`src/rtl/traffic_phase_timer_if.sv`:
```
// Control and observation bundle between the traffic light controller FSM and
// its phase timer: restart/hold/config strobes in, phase-expiry flags out.
interface traffic_phase_timer_if #(
  parameter int CNT_W = 8
);
  logic             start;
  logic             hold;
  logic             cfg_we;
  logic [1:0]       cfg_sel;
  logic [CNT_W-1:0] cfg_data;
  logic             tMG;
  logic             tMY;
  logic             tSG;
  logic             tSY;
  logic [CNT_W-1:0] elapsed;

  modport master (
    output start, hold, cfg_we, cfg_sel, cfg_data,
    input  tMG, tMY, tSG, tSY, elapsed
  );

  modport slave (
    input  start, hold, cfg_we, cfg_sel, cfg_data,
    output tMG, tMY, tSG, tSY, elapsed
  );
endinterface

```
`src/rtl/traffic_phase_timer.sv`:
```
// Phase timer for the traffic light controller: counts prescaled ticks since the
// last start and raises a level flag once each phase's active duration is reached.
module traffic_phase_timer #(
  parameter int PRESCALE = 50,
  parameter int CNT_W    = 8,
  parameter int MG_TIME  = 20,
  parameter int MY_TIME  = 4,
  parameter int SG_TIME  = 10,
  parameter int SY_TIME  = 4
) (
  input logic                  clk,
  input logic                  reset_n,
  traffic_phase_timer_if.slave bus
);

  typedef enum logic [1:0] {
    SEL_MG = 2'd0,
    SEL_MY = 2'd1,
    SEL_SG = 2'd2,
    SEL_SY = 2'd3
  } sel_e;

  localparam int PW = (PRESCALE > 1) ? $clog2(PRESCALE) : 1;
  localparam logic [PW-1:0]    PRESC_LAST = PW'(PRESCALE - 1);
  localparam logic [CNT_W-1:0] CNT_MAX    = '1;
  localparam logic [CNT_W-1:0] DEF_TIME [4] = '{
    CNT_W'(MG_TIME), CNT_W'(MY_TIME), CNT_W'(SG_TIME), CNT_W'(SY_TIME)
  };

  logic [PW-1:0]    presc;
  logic [CNT_W-1:0] elapsed;
  logic [CNT_W-1:0] pend [4];
  logic [CNT_W-1:0] act  [4];

  // NOTE: all state updates use non-blocking assignments so every register
  // samples the pre-edge values; blocking here would let act see a same-edge pend write.
  always_ff @(posedge clk or negedge reset_n) begin
    if (!reset_n) begin
      presc   <= '0;
      elapsed <= '0;
      // NOTE: the duration tables are only eight small registers and must come
      // up at their defaults, so they are reset explicitly rather than left as RAM.
      for (int i = 0; i < 4; i++) begin
        pend[i] <= DEF_TIME[i];
        act[i]  <= DEF_TIME[i];
      end
    end else begin
      if (bus.cfg_we) begin
        pend[bus.cfg_sel] <= bus.cfg_data;
      end

      if (bus.start) begin
        presc   <= '0;
        elapsed <= '0;
        // A write landing on the start edge bypasses pend so it is not lost for this phase.
        for (int i = 0; i < 4; i++) begin
          act[i] <= (bus.cfg_we && (bus.cfg_sel == 2'(i))) ? bus.cfg_data : pend[i];
        end
      end else if (!bus.hold) begin
        if (presc == PRESC_LAST) begin
          presc <= '0;
          if (elapsed != CNT_MAX) begin
            elapsed <= elapsed + 1'b1;
          end
        end else begin
          presc <= presc + 1'b1;
        end
      end
    end
  end

  assign bus.elapsed = elapsed;
  assign bus.tMG     = (elapsed >= act[SEL_MG]);
  assign bus.tMY     = (elapsed >= act[SEL_MY]);
  assign bus.tSG     = (elapsed >= act[SEL_SG]);
  assign bus.tSY     = (elapsed >= act[SEL_SY]);

endmodule

```
`src/flat_wrapper.sv`:
```
// flat-port wrapper written by rule: the top's interface ports become plain ports
module traffic_phase_timer_flat 
#(
  parameter int PRESCALE = 50,
  parameter int CNT_W    = 8,
  parameter int MG_TIME  = 20,
  parameter int MY_TIME  = 4,
  parameter int SG_TIME  = 10,
  parameter int SY_TIME  = 4
)
  (clk, reset_n, bus_start, bus_hold, bus_cfg_we, bus_cfg_sel, bus_cfg_data, bus_tMG, bus_tMY, bus_tSG, bus_tSY, bus_elapsed);
  traffic_phase_timer_if #(.CNT_W(CNT_W)) bus_i ();
  input logic clk;
  input logic reset_n;
  input wire logic [$bits(bus_i.start)-1:0] bus_start;
  input wire logic [$bits(bus_i.hold)-1:0] bus_hold;
  input wire logic [$bits(bus_i.cfg_we)-1:0] bus_cfg_we;
  input wire logic [$bits(bus_i.cfg_sel)-1:0] bus_cfg_sel;
  input wire logic [$bits(bus_i.cfg_data)-1:0] bus_cfg_data;
  output wire logic [$bits(bus_i.tMG)-1:0] bus_tMG;
  output wire logic [$bits(bus_i.tMY)-1:0] bus_tMY;
  output wire logic [$bits(bus_i.tSG)-1:0] bus_tSG;
  output wire logic [$bits(bus_i.tSY)-1:0] bus_tSY;
  output wire logic [$bits(bus_i.elapsed)-1:0] bus_elapsed;
  assign bus_i.start = bus_start;
  assign bus_i.hold = bus_hold;
  assign bus_i.cfg_we = bus_cfg_we;
  assign bus_i.cfg_sel = bus_cfg_sel;
  assign bus_i.cfg_data = bus_cfg_data;
  assign bus_tMG = bus_i.tMG;
  assign bus_tMY = bus_i.tMY;
  assign bus_tSG = bus_i.tSG;
  assign bus_tSY = bus_i.tSY;
  assign bus_elapsed = bus_i.elapsed;
  traffic_phase_timer #(.PRESCALE(PRESCALE), .CNT_W(CNT_W), .MG_TIME(MG_TIME), .MY_TIME(MY_TIME), .SG_TIME(SG_TIME), .SY_TIME(SY_TIME)) u_core (.clk(clk), .reset_n(reset_n), .bus(bus_i));
endmodule
```
`config.mk`:
```
export PLATFORM = asap7
export DESIGN_NAME = traffic_phase_timer_flat
export DESIGN_NICKNAME = d
export VERILOG_FILES = /design/src/rtl/traffic_phase_timer_if.sv /design/src/rtl/traffic_phase_timer.sv /design/src/flat_wrapper.sv
export SDC_FILE = /design/constraint.sdc
export NUM_CORES = 1
export LEC_CHECK = 0
export BUFFER_PORTS_ARGS = -buffer_cell BUFx2_ASAP7_75t_R
export CAP_MARGIN = 20
export CORE_MARGIN = 1.5
export CORE_UTILIZATION = 45
export CORNER = BC
export CTS_BUF_LIST = BUFx8_ASAP7_75t_R
export DETAILED_ROUTE_END_ITERATION = 10
export PLACE_DENSITY = 0.74
export SLEW_MARGIN = 0
export SYNTH_ARGS = -nofsm -noshare
export SYNTH_HDL_FRONTEND = slang
export SYNTH_SLANG_ARGS = --single-unit
```
`constraint.sdc`:
```
# times in ps, capacitances in fF
create_clock -name clk -period 325 [get_ports clk]
set_input_delay 65 -clock clk [delete_from_list [all_inputs] [get_ports clk]]
set_output_delay 65 -clock clk [all_outputs]
set_load 0.5 [all_outputs]
```
# Yosys cells after proc, flatten, opt, wreduce, memory -nomap -nowiden
# Cells that the tools add are included.
[totals]
elab_cells = 48
output_inout_bits = 12
reg_bits = 78
inputBits = 15
[op_classes]
bitwise = 1
addsub = 2
muxes = 14
n_eq_ne = 6
order_cmp = 6
n_reduce_logical = 9
[ops]
columns = ["cell", "n"]
rows = [
  ["$mux W8", 9],
  ["$bwmux W32", 1],
  ["$ge A8 B8 Y1", 4],
  ["$mux W6", 3],
  ["$demux W8 S2", 1],
  ["$add A8 B1 Y8 const B", 1],
  ["$ne A8 B8 Y1 const B", 1],
  ["$add A6 B1 Y6 const B", 1],
  ["$eq A6 B6 Y1 const B", 1],
  ["$logic_and A1 B1 Y1", 5],
  ["$eq A2 B2 Y1 const B", 2],
  ["$reduce_bool A2 Y1", 2],
  ["$ge A3 B3 Y1 const B", 1],
  ["$lt A3 B1 Y1 const B", 1],
  ["$not A2 Y3", 1],
  ["$reduce_and A3 Y1", 1],
  ["$eq A2 B1 Y1 const B", 1],
  ["$logic_not A2 Y1", 1],
  ["$ne A2 B2 Y1 const B", 1],
]

# Longest topological paths before layout
# Gate-level depths: netlist (run 1).
[logic_depth]
ltp_word = 6
mapped_depth = 7
depth_no_buf = 5

# Worst setup path after synthesis (run 1)
# Ideal clock, no wire load.
[synth_path]
path_type = "register -> output"
from = "register u_core.elapsed[5], in the netlist u_core.bus.elapsed[5]"
to = "output bus_tMG"
slack_ps = 106.3
n_path_buf = 2
arrival_ps = 153.7
path_stages_with_launch = 7
t_required_ps = 260.0
cell_sequence = "DFFASRHQNx1 > BUFx2 > INVx1 > BUFx3 > OA211x2 > OA211x2 > AO21x1"
[synth_between]
elab_chain_len = 1
[synth_rtl]
columns = ["element", "line", "text"]
rows = [
  ["from (decl)", "traffic_phase_timer.sv:31", "logic [CNT_W-1:0] elapsed;"],
  ["from (signal assigned)", "traffic_phase_timer.sv:63", "elapsed <= elapsed + 1'b1;"],
  ["$ge A8 B8 Y1", "traffic_phase_timer.sv:73", "assign bus.tMG = (elapsed >= act[SEL_MG]);"],
  ["to (decl)", "flat_wrapper.sv:20", "output wire logic [$bits(bus_i.tMG)-1:0] bus_tMG;"],
]
# Every way passes these cells.

# Worst setup path in the final report (run 1)
[layout_path]
from = "register u_core.elapsed[5], in the netlist u_core.bus.elapsed[5]"
to = "output bus_tSG"
[layout_between]
elab_chain_len = 1
[layout_rtl]
columns = ["element", "line", "text"]
rows = [
  ["$ge A8 B8 Y1", "traffic_phase_timer.sv:75", "assign bus.tSG = (elapsed >= act[SEL_SG]);"],
  ["to (decl)", "flat_wrapper.sv:22", "output wire logic [$bits(bus_i.tSG)-1:0] bus_tSG;"],
]
# Every way passes these cells.

==> metrics.md, run 1 <==
| Metric | Value |
|---|---|
| Achievable Freq | 3370 MHz |
| Sequential element share of the synthesized area | 51.4% |
| Ys Warns | 1 |
| Detailed router's first-iteration violation count | 104 |
| Gate Count Post-Synth | 378 |
| Vias | 3743 |
| Worst-path fanout max | 13 |
| Compound-Gate Fraction of Synth Area | 20.9% |
| Syn_area_per_cell | 0.152 um2 |
| Ports | 27 |
| Fin area | 66.0 um2 |
| Clock Tree Buf Depth | 2 |
| Reg2Reg Depth | 5 |
| CTS tree | done |
| Simple logic cell fraction of the synthesized area | 17.7% |
| Final setup violation count | 0 |
| Initial Utilization | 46.0% |
| Least-Margin Pin Slew | 130 ps |
| Total GRT Usage | 6.21% |
| Worst reg2reg setup slack | 111 ps |
| Synthesized area | 57.5 um2 |
| Die width | 14.3 um |
| Die Area | 205 um2 |
| M3 Wirelength | 484 um |
| CTS Hold Bufs | 0 |
| Area after DPL | 63.7 um2 |
| Slew headroom | 59.5% |
| Die Ht | 14.3 um |
| Arr. time, crit path | 232 ps |
| Setup TNS | 0 ps |
| Status | complete, no violations |
| Post-layout instance count excluding filler cells | 559 |
| Hold path endpoint | u_core.bus.elapsed[7]$_DFFE_PN0P_ |
| Setup Fix Bufs, Post-CTS | 0 |
| CP cell instances | INVx1, OA211x2, OA211x2, AO21x1, BUFx2 |
| Final Cycle Share | 91.3% |
| Place WS | 74.1 ps |
| CTS Buf Count | 9 |
| TritonRoute pass-1 iters | 4 |
| Largest family of logic cells by synthesized area | compound AO/OA/AOI/OAI gates |
| RSZ-0062 raised after global routing | false |
| Rows | 41 |
| XOR/XNOR share of the synthesized area | 3.35% |
| Fillers | 613 |
| First-pass GRT wire length | 1680 um |
| # H-tree levels | 3 |
| Hold_sp | bus_start |
| Largest stage delay on the critical path | 59 ps |
| Maximum VDD drop | 0.00622 V |
| Total gr overflow | 0 |
| Cts repair resizes | 0 |
| Cell count after placement | 543 |
| Worst R2R Start | u_core.bus.elapsed[3]$_DFFE_PN0P_ |
| Number of distinct standard cells referenced by the synthesized netlist | 32 |
| HP Class | primary input to flip-flop |
| WP data required | 260 ps |
| Maxcap violations | 0 |
| Static Leak | 30.1 nW |
| Worst reg2reg endpoint | u_core.bus.elapsed[1]$_DFFE_PN0P_ |
| Clock latency on the worst-skew pair | 41 ps |
| #FFs+latches synth | 78 |
| Tmin final | 297 ps |
| CP Launch Type | flip-flop |
| Post-DRT Antenna Nets | 0 |
| Largest net degree at the start of global routing | 42 |
| Vias in the first global route | 3313 |
| Share of cells above drive strength 1 | 27.0% |
| Clk sinks | 78 |
| # diodes | 0 |
| DPL Wire Length | 734 um |
| CORE AREA | 125 um2 |
| M2 wire length | 426 um |
| Clk_skew | 2.69 ps |
| Gp weighted congestion | 0.506 |
| Slowest library cell on the worst path | DFFASRHQNx1 |
| Vias/cell | 6.70 |
| M4 routed WL | 85 um |
| CTS Root Cell | BUFx8 |
| Min-Delay Path Depth | 2 |
| Most numerous cell on the critical path | OA211x2 |
| Area Overhead vs Synth | 14.8% |
| Post-layout util | 52.9% |
| Layout Nets | 487 |
| Worst Slack Setup Final | 28.2 ps |
| Clock-pin slew on the worst setup and hold paths | 13 ps |
| Post-synthesis adder-cell area fraction | 0.684% |
| Final Hold Viols | 0 |
| Slew Limit Fails | 0 |
| Type of the worst setup path | flip-flop to output pin |
| Residual DRC count | 0 |
| Pwr per Cell Area | 13100 mW/mm2 |
| Final wirelength | 1020 um |
| Port Buffers | 26 |
| Crit. End Element | output pin |
| DR WL/cell | 1.82 um |
==> critical path, delay by kind of cell, from the launching register on <==
family,cells,cell delay (ps)
AO/OA/AOI/OAI,3,78
flip-flops,1,59
buffers and inverters,2,52
==> worst max path at each step <==
| stage | startpoint | to | slack (ps) | cells past startpoint |
|---|---|---|---|---|
| finish | u_core.bus.elapsed[5]$_DFFE_PN0P_ | bus_tSG | 28 | 5 |
| global route | u_core.bus.elapsed[5]$_DFFE_PN0P_ | bus_tSG | 21 | 5 |
| CTS | u_core.bus.elapsed[5]$_DFFE_PN0P_ | bus_tSG | 29 | 5 |
| detailed placement | u_core.bus.elapsed[5]$_DFFE_PN0P_ | bus_tSG | 74 | 5 |
| global placement | u_core.bus.elapsed[5]$_DFFE_PN0P_ | bus_tSG | 77 | 5 |
| floorplan | u_core.bus.elapsed[5]$_DFFE_PN0P_ | bus_tMG | 106 | 6 |
==> cell usage in the layout (no fill, tap or decap), types with 4 or more instances in the layout <==
cell type    count
BUFx2           26
NAND2x1         37
OR3x1            4
NOR2x1          35
TIEHIx1         78
BUFx8           12
AND3x1          12
INVx1           34
OR4x1            4
AO22x1           4
OA21x2          36
AND2x2           9
AOI22x1          4
DFFASRHQNx1     78
OAI22x1          4
OA211x2         17
AO221x1          5
AO21x1          40
XNOR2x2         10
==> per-layer routing <==
layer / GRT usage, % / vias up / share of wire, %
M6: 0 / 0 / 0
M1: - / 1382 / -
M4: 1.86 / 18 / 8.4
M5: 1.83 / 0 / 1.9
M2: 15.6 / 2143 / 42
M3: 11.3 / 200 / 48
M7: 0 / - / 0
==> synthesized netlist by cell type <==
master / instances / share of area, %
DFFASRHQNx1: 78 / 51
AO21x1: 40 / 6.1
NAND2x1: 37 / 5.6
OA21x2: 36 / 6.4
NOR2x1: 35 / 5.3
INVx1: 34 / 2.6
OA211x2: 17 / 3.4
BUFx2: 15 / 1.9
AND3x1: 12 / 1.8
XNOR2x2: 10 / 2.8
AND2x2: 9 / 1.4
BUFx3: 8 / 1.2
AO221x1: 5 / 1.3
AO22x1: 4 / 0.91
AOI22x1: 4 / 1.0
OAI22x1: 4 / 1.0
OR3x1: 4 / 0.61
OR4x1: 4 / 0.71
MAJx2: 3 / 0.68
OAI21x1: 3 / 0.61
OR2x2: 3 / 0.46
OR5x1: 2 / 0.41
XOR2x2: 2 / 0.56
AND3x2: 1 / 0.18
AND4x1: 1 / 0.18
AOI21x1: 1 / 0.20
BUFx4f: 1 / 0.20
NAND3x1: 1 / 0.28
NOR3x1: 1 / 0.28
OR3x4: 1 / 0.23
OR4x2: 1 / 0.20
TIEHIx1: 1 / 0.076
==> state kept, by name (all words and copies together) (netlist names) <==
name                cells
u_core.presc            6
u_core.pend            32
u_core.act             32
u_core.bus.elapsed      8
==> cells by family (layout without fill, tap and decap cells) <==
logic type | count (synthesis) | after routing
XOR/XNOR | 12 | 12
flip-flops | 78 | 78
buffers and inverters | 58 | 80
AND/OR/NAND/NOR | 112 | 112
adder cells (fa/ha/maj) | 3 | 3
AO/OA/AOI/OAI | 114 | 114
other | 1 | 78
==> stage by stage <==
stage | hold WS, ps | total power [W]
final | 35.4 | 0.000866
after global routing | 34.4 | 0.000894
after CTS | 35.2 | 0.000869
after detailed placement | 48.4 | 0.000573
after global placement | 48.1 | 0.000569
after floorplan | 39.2 | 0.000543
==> layout make-up <==
class | count | area (um2) | area share [%]
clock buffer | 12 | 2.10 | 3.18
clock inverter | 4 | 0.248 | 0.375
inverter | 34 | 1.50 | 2.27
multi-input combinational | 241 | 24.5 | 37.1
sequential | 78 | 29.6 | 44.8
tap | 82 | 2.39 | 3.62
tie | 78 | 3.41 | 5.17
timing repair buffer | 30 | 2.30 | 3.49
==> power breakdown <==
| group | internal [W] | total [W] | switching (W) |
|---|---|---|---|
| Clock | 0.000171 | 0.000298 | 0.000127 |
| Sequential | 0.000354 | 0.000393 | 0.0000395 |
| Combinational | 0.0000913 | 0.000176 | 0.0000844 |
Note: power is estimated with default switching activity, not from simulation.
==> run 2, diff against run 1 <==
clock period = 350 ps   (was 325 ps; I/O delays follow)
==> metrics.md, run 2 (same netlist as run 1, synthesis figures left out) <==
| Metric | Value |
|---|---|
| Crit. End Element | output pin |
| Area after DPL | 63.7 um2 (about the same) |
| Total gr overflow | 0 (unchanged) |
| CTS Hold Bufs | 0 (unchanged) |
| Sequential power share | 46.2% (+0.8 points) |
| Final wirelength | 1010 um (-0.69%) |
| Share of cells above drive strength 1 | 27.4% (+0.36 points) |
| Area occupied by multi-input gates | 24.5 um2 (unchanged) |
| Min-Delay Path Depth | 2 (unchanged) |
| Pwr per Cell Area | 12000 mW/mm2 (-8.8%) |
| Achievable Freq | 3300 MHz |
| Reg2Reg Depth | 5 (unchanged) |
| Port Buffers | 26 (unchanged) |
| M3 Wirelength | 483 um (-0.21%) |
| Switch share | 30.3% (+1.4 points) |
| Setup Fix Bufs, Post-CTS | 0 (unchanged) |
| Type of the worst setup path | flip-flop to output pin |
| Layout Nets | 488 (+0.21%) |
| # H-tree levels | 3 (unchanged) |
| Clock-pin slew on the worst setup and hold paths | 14 ps (+2 ps) |
| Setup TNS | 0 ps (unchanged) |
| Largest regs | u_core.act x32, u_core.pend x32, u_core.bus.elapsed x8 |
| TritonRoute pass-1 iters | 4 (unchanged) |
| Post-DRT Antenna Nets | 0 (unchanged) |
| Slew headroom | 50.6% (-8.9 points) |
| Total GRT Usage | 6.15% (-0.056 points) |
| M4 routed WL | 80 um (-5.9%) |
| DR WL/cell | 1.80 um (-0.87%) |
| Ports | 27 (unchanged) |
| Hold_ws | 39.2 ps (+3.77 ps) |
| M2 wire length | 428 um (+0.47%) |
| WP data required | 280 ps (+20 ps) |
| Largest stage delay on the critical path | 59 ps (about the same) |
| Vias | 3724 (-0.51%) |
| Status | complete, no violations |
| Clock latency on the worst-skew pair | 42 ps (about the same) |
| Final Hold Viols | 0 (unchanged) |
| Fin area | 65.9 um2 (-0.20%) |
| Final Cycle Share | 86.6% |
| Gp weighted congestion | 0.525 (+3.8%) |
| Die Area | 205 um2 (unchanged) |
| RSZ-0062 raised after global routing | false |
| CP cell instances | INVx1, OA211x2, OA211x2, AO21x1, BUFx2 |
| Arr. time, crit path | 233 ps (about the same) |
| Tmin final | 303 ps |
| Clk sinks | 78 (unchanged) |
| P_int | 0.000550 W (-11%) |
| CORE AREA | 125 um2 (unchanged) |
| Maxcap violations | 0 (unchanged) |
| Die width | 14.3 um (unchanged) |
| Most frequent cells in the layout | DFFASRHQNx1, TIEHIx1, AO21x1 |
| Fillers | 620 (+1.1%) |
| CTS Buf Count | 9 (unchanged) |
| Slew Limit Fails | 0 (unchanged) |
| Vias in the first global route | 3369 (+1.7%) |
| CTS tree | done |
| HP Class | primary input to flip-flop |
| Clock Tree Buf Depth | 2 (unchanged) |
| FF+latch area | 29.6 um2 (unchanged) |
| Final setup violation count | 0 (unchanged) |
| Most numerous cell on the critical path | OA211x2 |
| Area Overhead vs Synth | 14.6% |
| Comb power frac | 20.7% (+0.4 points) |
| Worst-path fanout max | 13 (unchanged) |
| # diodes | 0 (unchanged) |
| Place WS | 93.8 ps (+19.7 ps) |
| First-pass GRT wire length | 1670 um (-0.77%) |
| CTS Root Cell | BUFx8 |
| CP Launch Type | flip-flop |
| Largest net degree at the start of global routing | 41 (-2.4%) |
| Slowest library cell on the worst path | DFFASRHQNx1 |
| Sw power | 0.000239 W (-4.6%) |
| Detailed router's first-iteration violation count | 98 (-5.8%) |
| Initial Utilization | 46.0% (unchanged) |
| Maximum VDD drop | 0.00480 V (-23%) |
| Static Leak | 30.0 nW (-0.22%) |
| Least-Margin Pin Slew | 158 ps (+28.6 ps) |
| Clk_skew | 4.54 ps (+1.84 ps) |
| Worst Slack Setup Final | 46.8 ps (+18.6 ps) |
| Residual DRC count | 0 (unchanged) |
| Die Ht | 14.3 um (unchanged) |
| Rows | 41 (unchanged) |
| DPL Wire Length | 738 um (+0.61%) |
| Vias/cell | 6.65 (-0.69%) |
| Max layer used | M5 |
| Clock power share | 33.1% (-1.2 points) |
| Cts repair resizes | 0 (unchanged) |
-- run 2: routing by layer --
metal,vias up,global-route usage (%)
M1,1384,-
M2,2118,15.3
M3,205,11.5
M4,17,1.67
M5,0,1.81
M6,0,0
M7,-,0
-- run 2: per-stage QoR --
step,total power (W),instances,utilization [%]
final,0.000789,560,52.8
after global routing,0.000813,560,52.8
after CTS,0.000791,560,52.8
after detailed placement,0.000532,544,51.0
after global placement,0.000528,544,51.0
after floorplan,0.000505,455,-
-- run 2: worst paths after layout --
check	from	end	slack, ps
worst max-delay path	u_core.bus.elapsed[5]$_DFFE_PN0P_	bus_tSG	47
worst min-delay path	bus_start	u_core.bus.elapsed[7]$_DFFE_PN0P_	39
worst max register to register	u_core.bus.elapsed[3]$_DFFE_PN0P_	u_core.bus.elapsed[1]$_DFFE_PN0P_	135
worst min register to register	u_core.act[9]$_DFFE_PN1P_	u_core.act[9]$_DFFE_PN1P_	49
max in group asynchronous	reset_n	u_core.pend[21]$_DFFE_PN0P_	215
min in group asynchronous	reset_n	u_core.act[0]$_DFFE_PN0P_	57
-- run 2: worst max-delay path, delay by kind of cell (launching register included) --
| family | cells | cell delay [ps] |
|---|---|---|
| buffers and inverters | 2 | 53 |
| flip-flops | 1 | 59 |
| AO/OA/AOI/OAI | 3 | 77 |
-- run 2: area by class of cell --
class / instances / share of cell area [%]
clock inverter: 6 / 0.664
inverter: 34 / 2.28
clock buffer: 10 / 2.65
tie: 78 / 5.18
multi-input combinational: 241 / 37.2
sequential: 78 / 44.9
timing repair buffer: 31 / 3.54
tap: 82 / 3.63
-- run 2: power groups by stage --
stage	sequential, W	combinational (W)	clock, W
4_1_cts	0.000365	0.000162	0.000264
5_1_grt	0.000367	0.000171	0.000274
3_5_place_dp	0.000370	0.000162	0
6_report	0.000365	0.000163	0.000261
3_3_place_gp	0.000370	0.000159	0
2_1_floorplan	0.000365	0.000140	0
==> run 3, diff against run 2 <==
CELL_PAD_IN_SITES_DETAIL_PLACEMENT = 1   (was unset)
CELL_PAD_IN_SITES_GLOBAL_PLACEMENT = 1   (was unset)
CTS_BUF_LIST = unset   (was BUFx8_ASAP7_75t_R)
PLACE_DENSITY = 0.85   (was 0.74)
==> metrics.md, run 3 (same netlist as run 1, synthesis figures left out) <==
| Metric | Value |
|---|---|
| Largest net degree at the start of global routing | 48 (+17%) |
| CTS Hold Bufs | 0 (unchanged) |
| Tmin final | 312 ps (+8.91 ps) |
| Vias | 3725 (+0.027%) |
| # diodes | 0 (unchanged) |
| Initial Utilization | 46.0% (unchanged) |
| Die Area | 205 um2 (unchanged) |
| CP Launch Type | flip-flop |
| Residual DRC count | 0 (unchanged) |
| Area Overhead vs Synth | 13.9% |
| Port Buffers | 26 (unchanged) |
| Slew headroom | 39.2% (-11 points) |
| Detailed router's first-iteration violation count | 168 (+71%) |
| CTS tree | done |
| Most frequent cells in the layout | DFFASRHQNx1, TIEHIx1, AO21x1 |
| Cts repair resizes | 0 (unchanged) |
| Gp weighted congestion | 0.518 (-1.2%) |
| Area after DPL | 63.7 um2 (about the same) |
| CORE AREA | 125 um2 (unchanged) |
| Total gr overflow | 0 (unchanged) |
| Vias/cell | 6.66 (+0.21%) |
| Total GRT Usage | 6.46% (+0.31 points) |
| Vias in the first global route | 3352 (-0.50%) |
| RSZ-0062 raised after global routing | false |
| Pwr per Cell Area | 11300 mW/mm2 (-5.7%) |
| Clk_skew | 4.34 ps (-0.194 ps) |
| Fin area | 65.5 um2 (-0.62%) |
| Arr. time, crit path | 242 ps (+9 ps) |
| Post-layout util | 52.4% (-0.33 points) |
| Post-DRT Antenna Nets | 0 (unchanged) |
| Static Leak | 29.4 nW (-2.0%) |
| Slew Limit Fails | 0 (unchanged) |
| Setup Fix Bufs, Post-CTS | 0 (unchanged) |
| Total power | 0.000739 W (-6.3%) |
| Crit. End Element | output pin |
| Hold_sp | bus_start |
| Worst R2R Start | u_core.bus.elapsed[3]$_DFFE_PN0P_ |
| Maxcap violations | 0 (unchanged) |
| Clock Tree Buf Depth | 2 (unchanged) |
| CTS Root Cell | BUFx4 |
| Place WS | 93.0 ps (-0.771 ps) |
| Maximum VDD drop | 0.00433 V (-9.9%) |
| Worst Slack Setup Final | 37.9 ps (-8.91 ps) |
| Status | complete, no violations |
| Clk sinks | 78 (unchanged) |
| Final Hold Viols | 0 (unchanged) |
| CTS Buf Count | 9 (unchanged) |
| Rows | 41 (unchanged) |
| Ports | 27 (unchanged) |
| Die Ht | 14.3 um (unchanged) |
| Worst-path fanout max | 13 (unchanged) |
| Final setup violation count | 0 (unchanged) |
| Crit path launch | u_core.bus.elapsed[5]$_DFFE_PN0P_ |
| DPL Wire Length | 775 um (+4.9%) |
| DR WL/cell | 1.93 um (+7.3%) |
| Clock latency on the worst-skew pair | 49 ps (+7 ps) |
| Setup TNS | 0 ps (unchanged) |
| Final Cycle Share | 89.2% (+2.5 points) |
| Least-Margin Pin Slew | 194 ps (+36.2 ps) |
| WP data required | 280 ps (about the same) |
| Final wirelength | 1080 um (+7.1%) |
| Clock-pin slew on the worst setup and hold paths | 21 ps (+6 ps) |
| Worst reg2reg setup slack | 135 ps (about the same) |
| Type of the worst setup path | flip-flop to output pin |
| TritonRoute pass-1 iters | 4 (unchanged) |
| Die width | 14.3 um (unchanged) |
| Share of cells above drive strength 1 | 27.3% (-0.15 points) |
| # H-tree levels | 3 (unchanged) |
| HP Class | primary input to flip-flop |
| First-pass GRT wire length | 1740 um (+4.1%) |
| Largest regs | u_core.act x32, u_core.pend x32, u_core.bus.elapsed x8 |
| Layout Nets | 487 (-0.20%) |
| Achievable Freq | 3200 MHz (-2.9%) |
## run 3: changes by cell type in the layout (fill, tap and decap cells not counted)
cell / before / now
BUFx8: 10 / 0
BUFx4: 0 / 9
INVx5: 0 / 3
BUFx3: 5 / 3
INVx2: 3 / 1
BUFx6f: 0 / 1
CKINVDCx6p67: 0 / 1
INVx4: 2 / 1
## run 3: metrics by stage
step / hold WS [ps] / std cells
after floorplan: 44.2 / 455
after global placement: 48.1 / 543
after detailed placement: 48.2 / 543
after CTS: 30.7 / 559
after global routing: 29.2 / 559
final: 31.8 / 559
## run 3: critical path: stages (launching register included)
cell and delay (ps):
DFFASRHQNx1 61, INVx1 40, OA211x2 37, OA211x2 26
AO21x1 15, BUFx2 13
## run 3: per-layer routing
layer | GRT usage, % | vias to the layer above | wire [um]
M1 | - | 1382 | -
M2 | 15.7 | 2127 | 442
M3 | 12.3 | 193 | 529
M4 | 1.96 | 23 | 81
M5 | 1.89 | 0 | 26
M6 | 0 | 0 | 0
M7 | 0 | - | 0
## run 3: final cells by class
| type | instances | area, um2 |
|---|---|---|
| Fill cell | 839 | 59.4 |
| Sequential cell | 78 | 29.6 |
| Multi-Input combinational cell | 241 | 24.5 |
| Tie cell | 78 | 3.41 |
| Tap cell | 82 | 2.39 |
| Timing Repair Buffer | 30 | 2.30 |
| Inverter | 34 | 1.50 |
| Clock buffer | 9 | 0.919 |
| Clock inverter | 7 | 0.889 |
## run 3: report_power, final
group          leakage (nW)  switching, W  internal (W)  total [W]
logic                  19.2     0.0000786     0.0000846   0.000163
clock network          1.21      0.000136     0.0000770   0.000213
registers              8.95     0.0000371      0.000326   0.000363
total                  29.4      0.000252      0.000488   0.000739
## run 3: path summary, 6_finish.rpt
kind,endpoint,cells past startpoint
max reg2reg,u_core.bus.elapsed[1]$_DFFE_PN0P_,5
max in group asynchronous,u_core.act[29]$_DFFE_PN0P_,2
min reg2reg,u_core.act[26]$_DFFE_PN1P_,2
min,u_core.bus.elapsed[7]$_DFFE_PN0P_,2
max,bus_tSG,5
min in group asynchronous,u_core.pend[1]$_DFFE_PN0P_,1
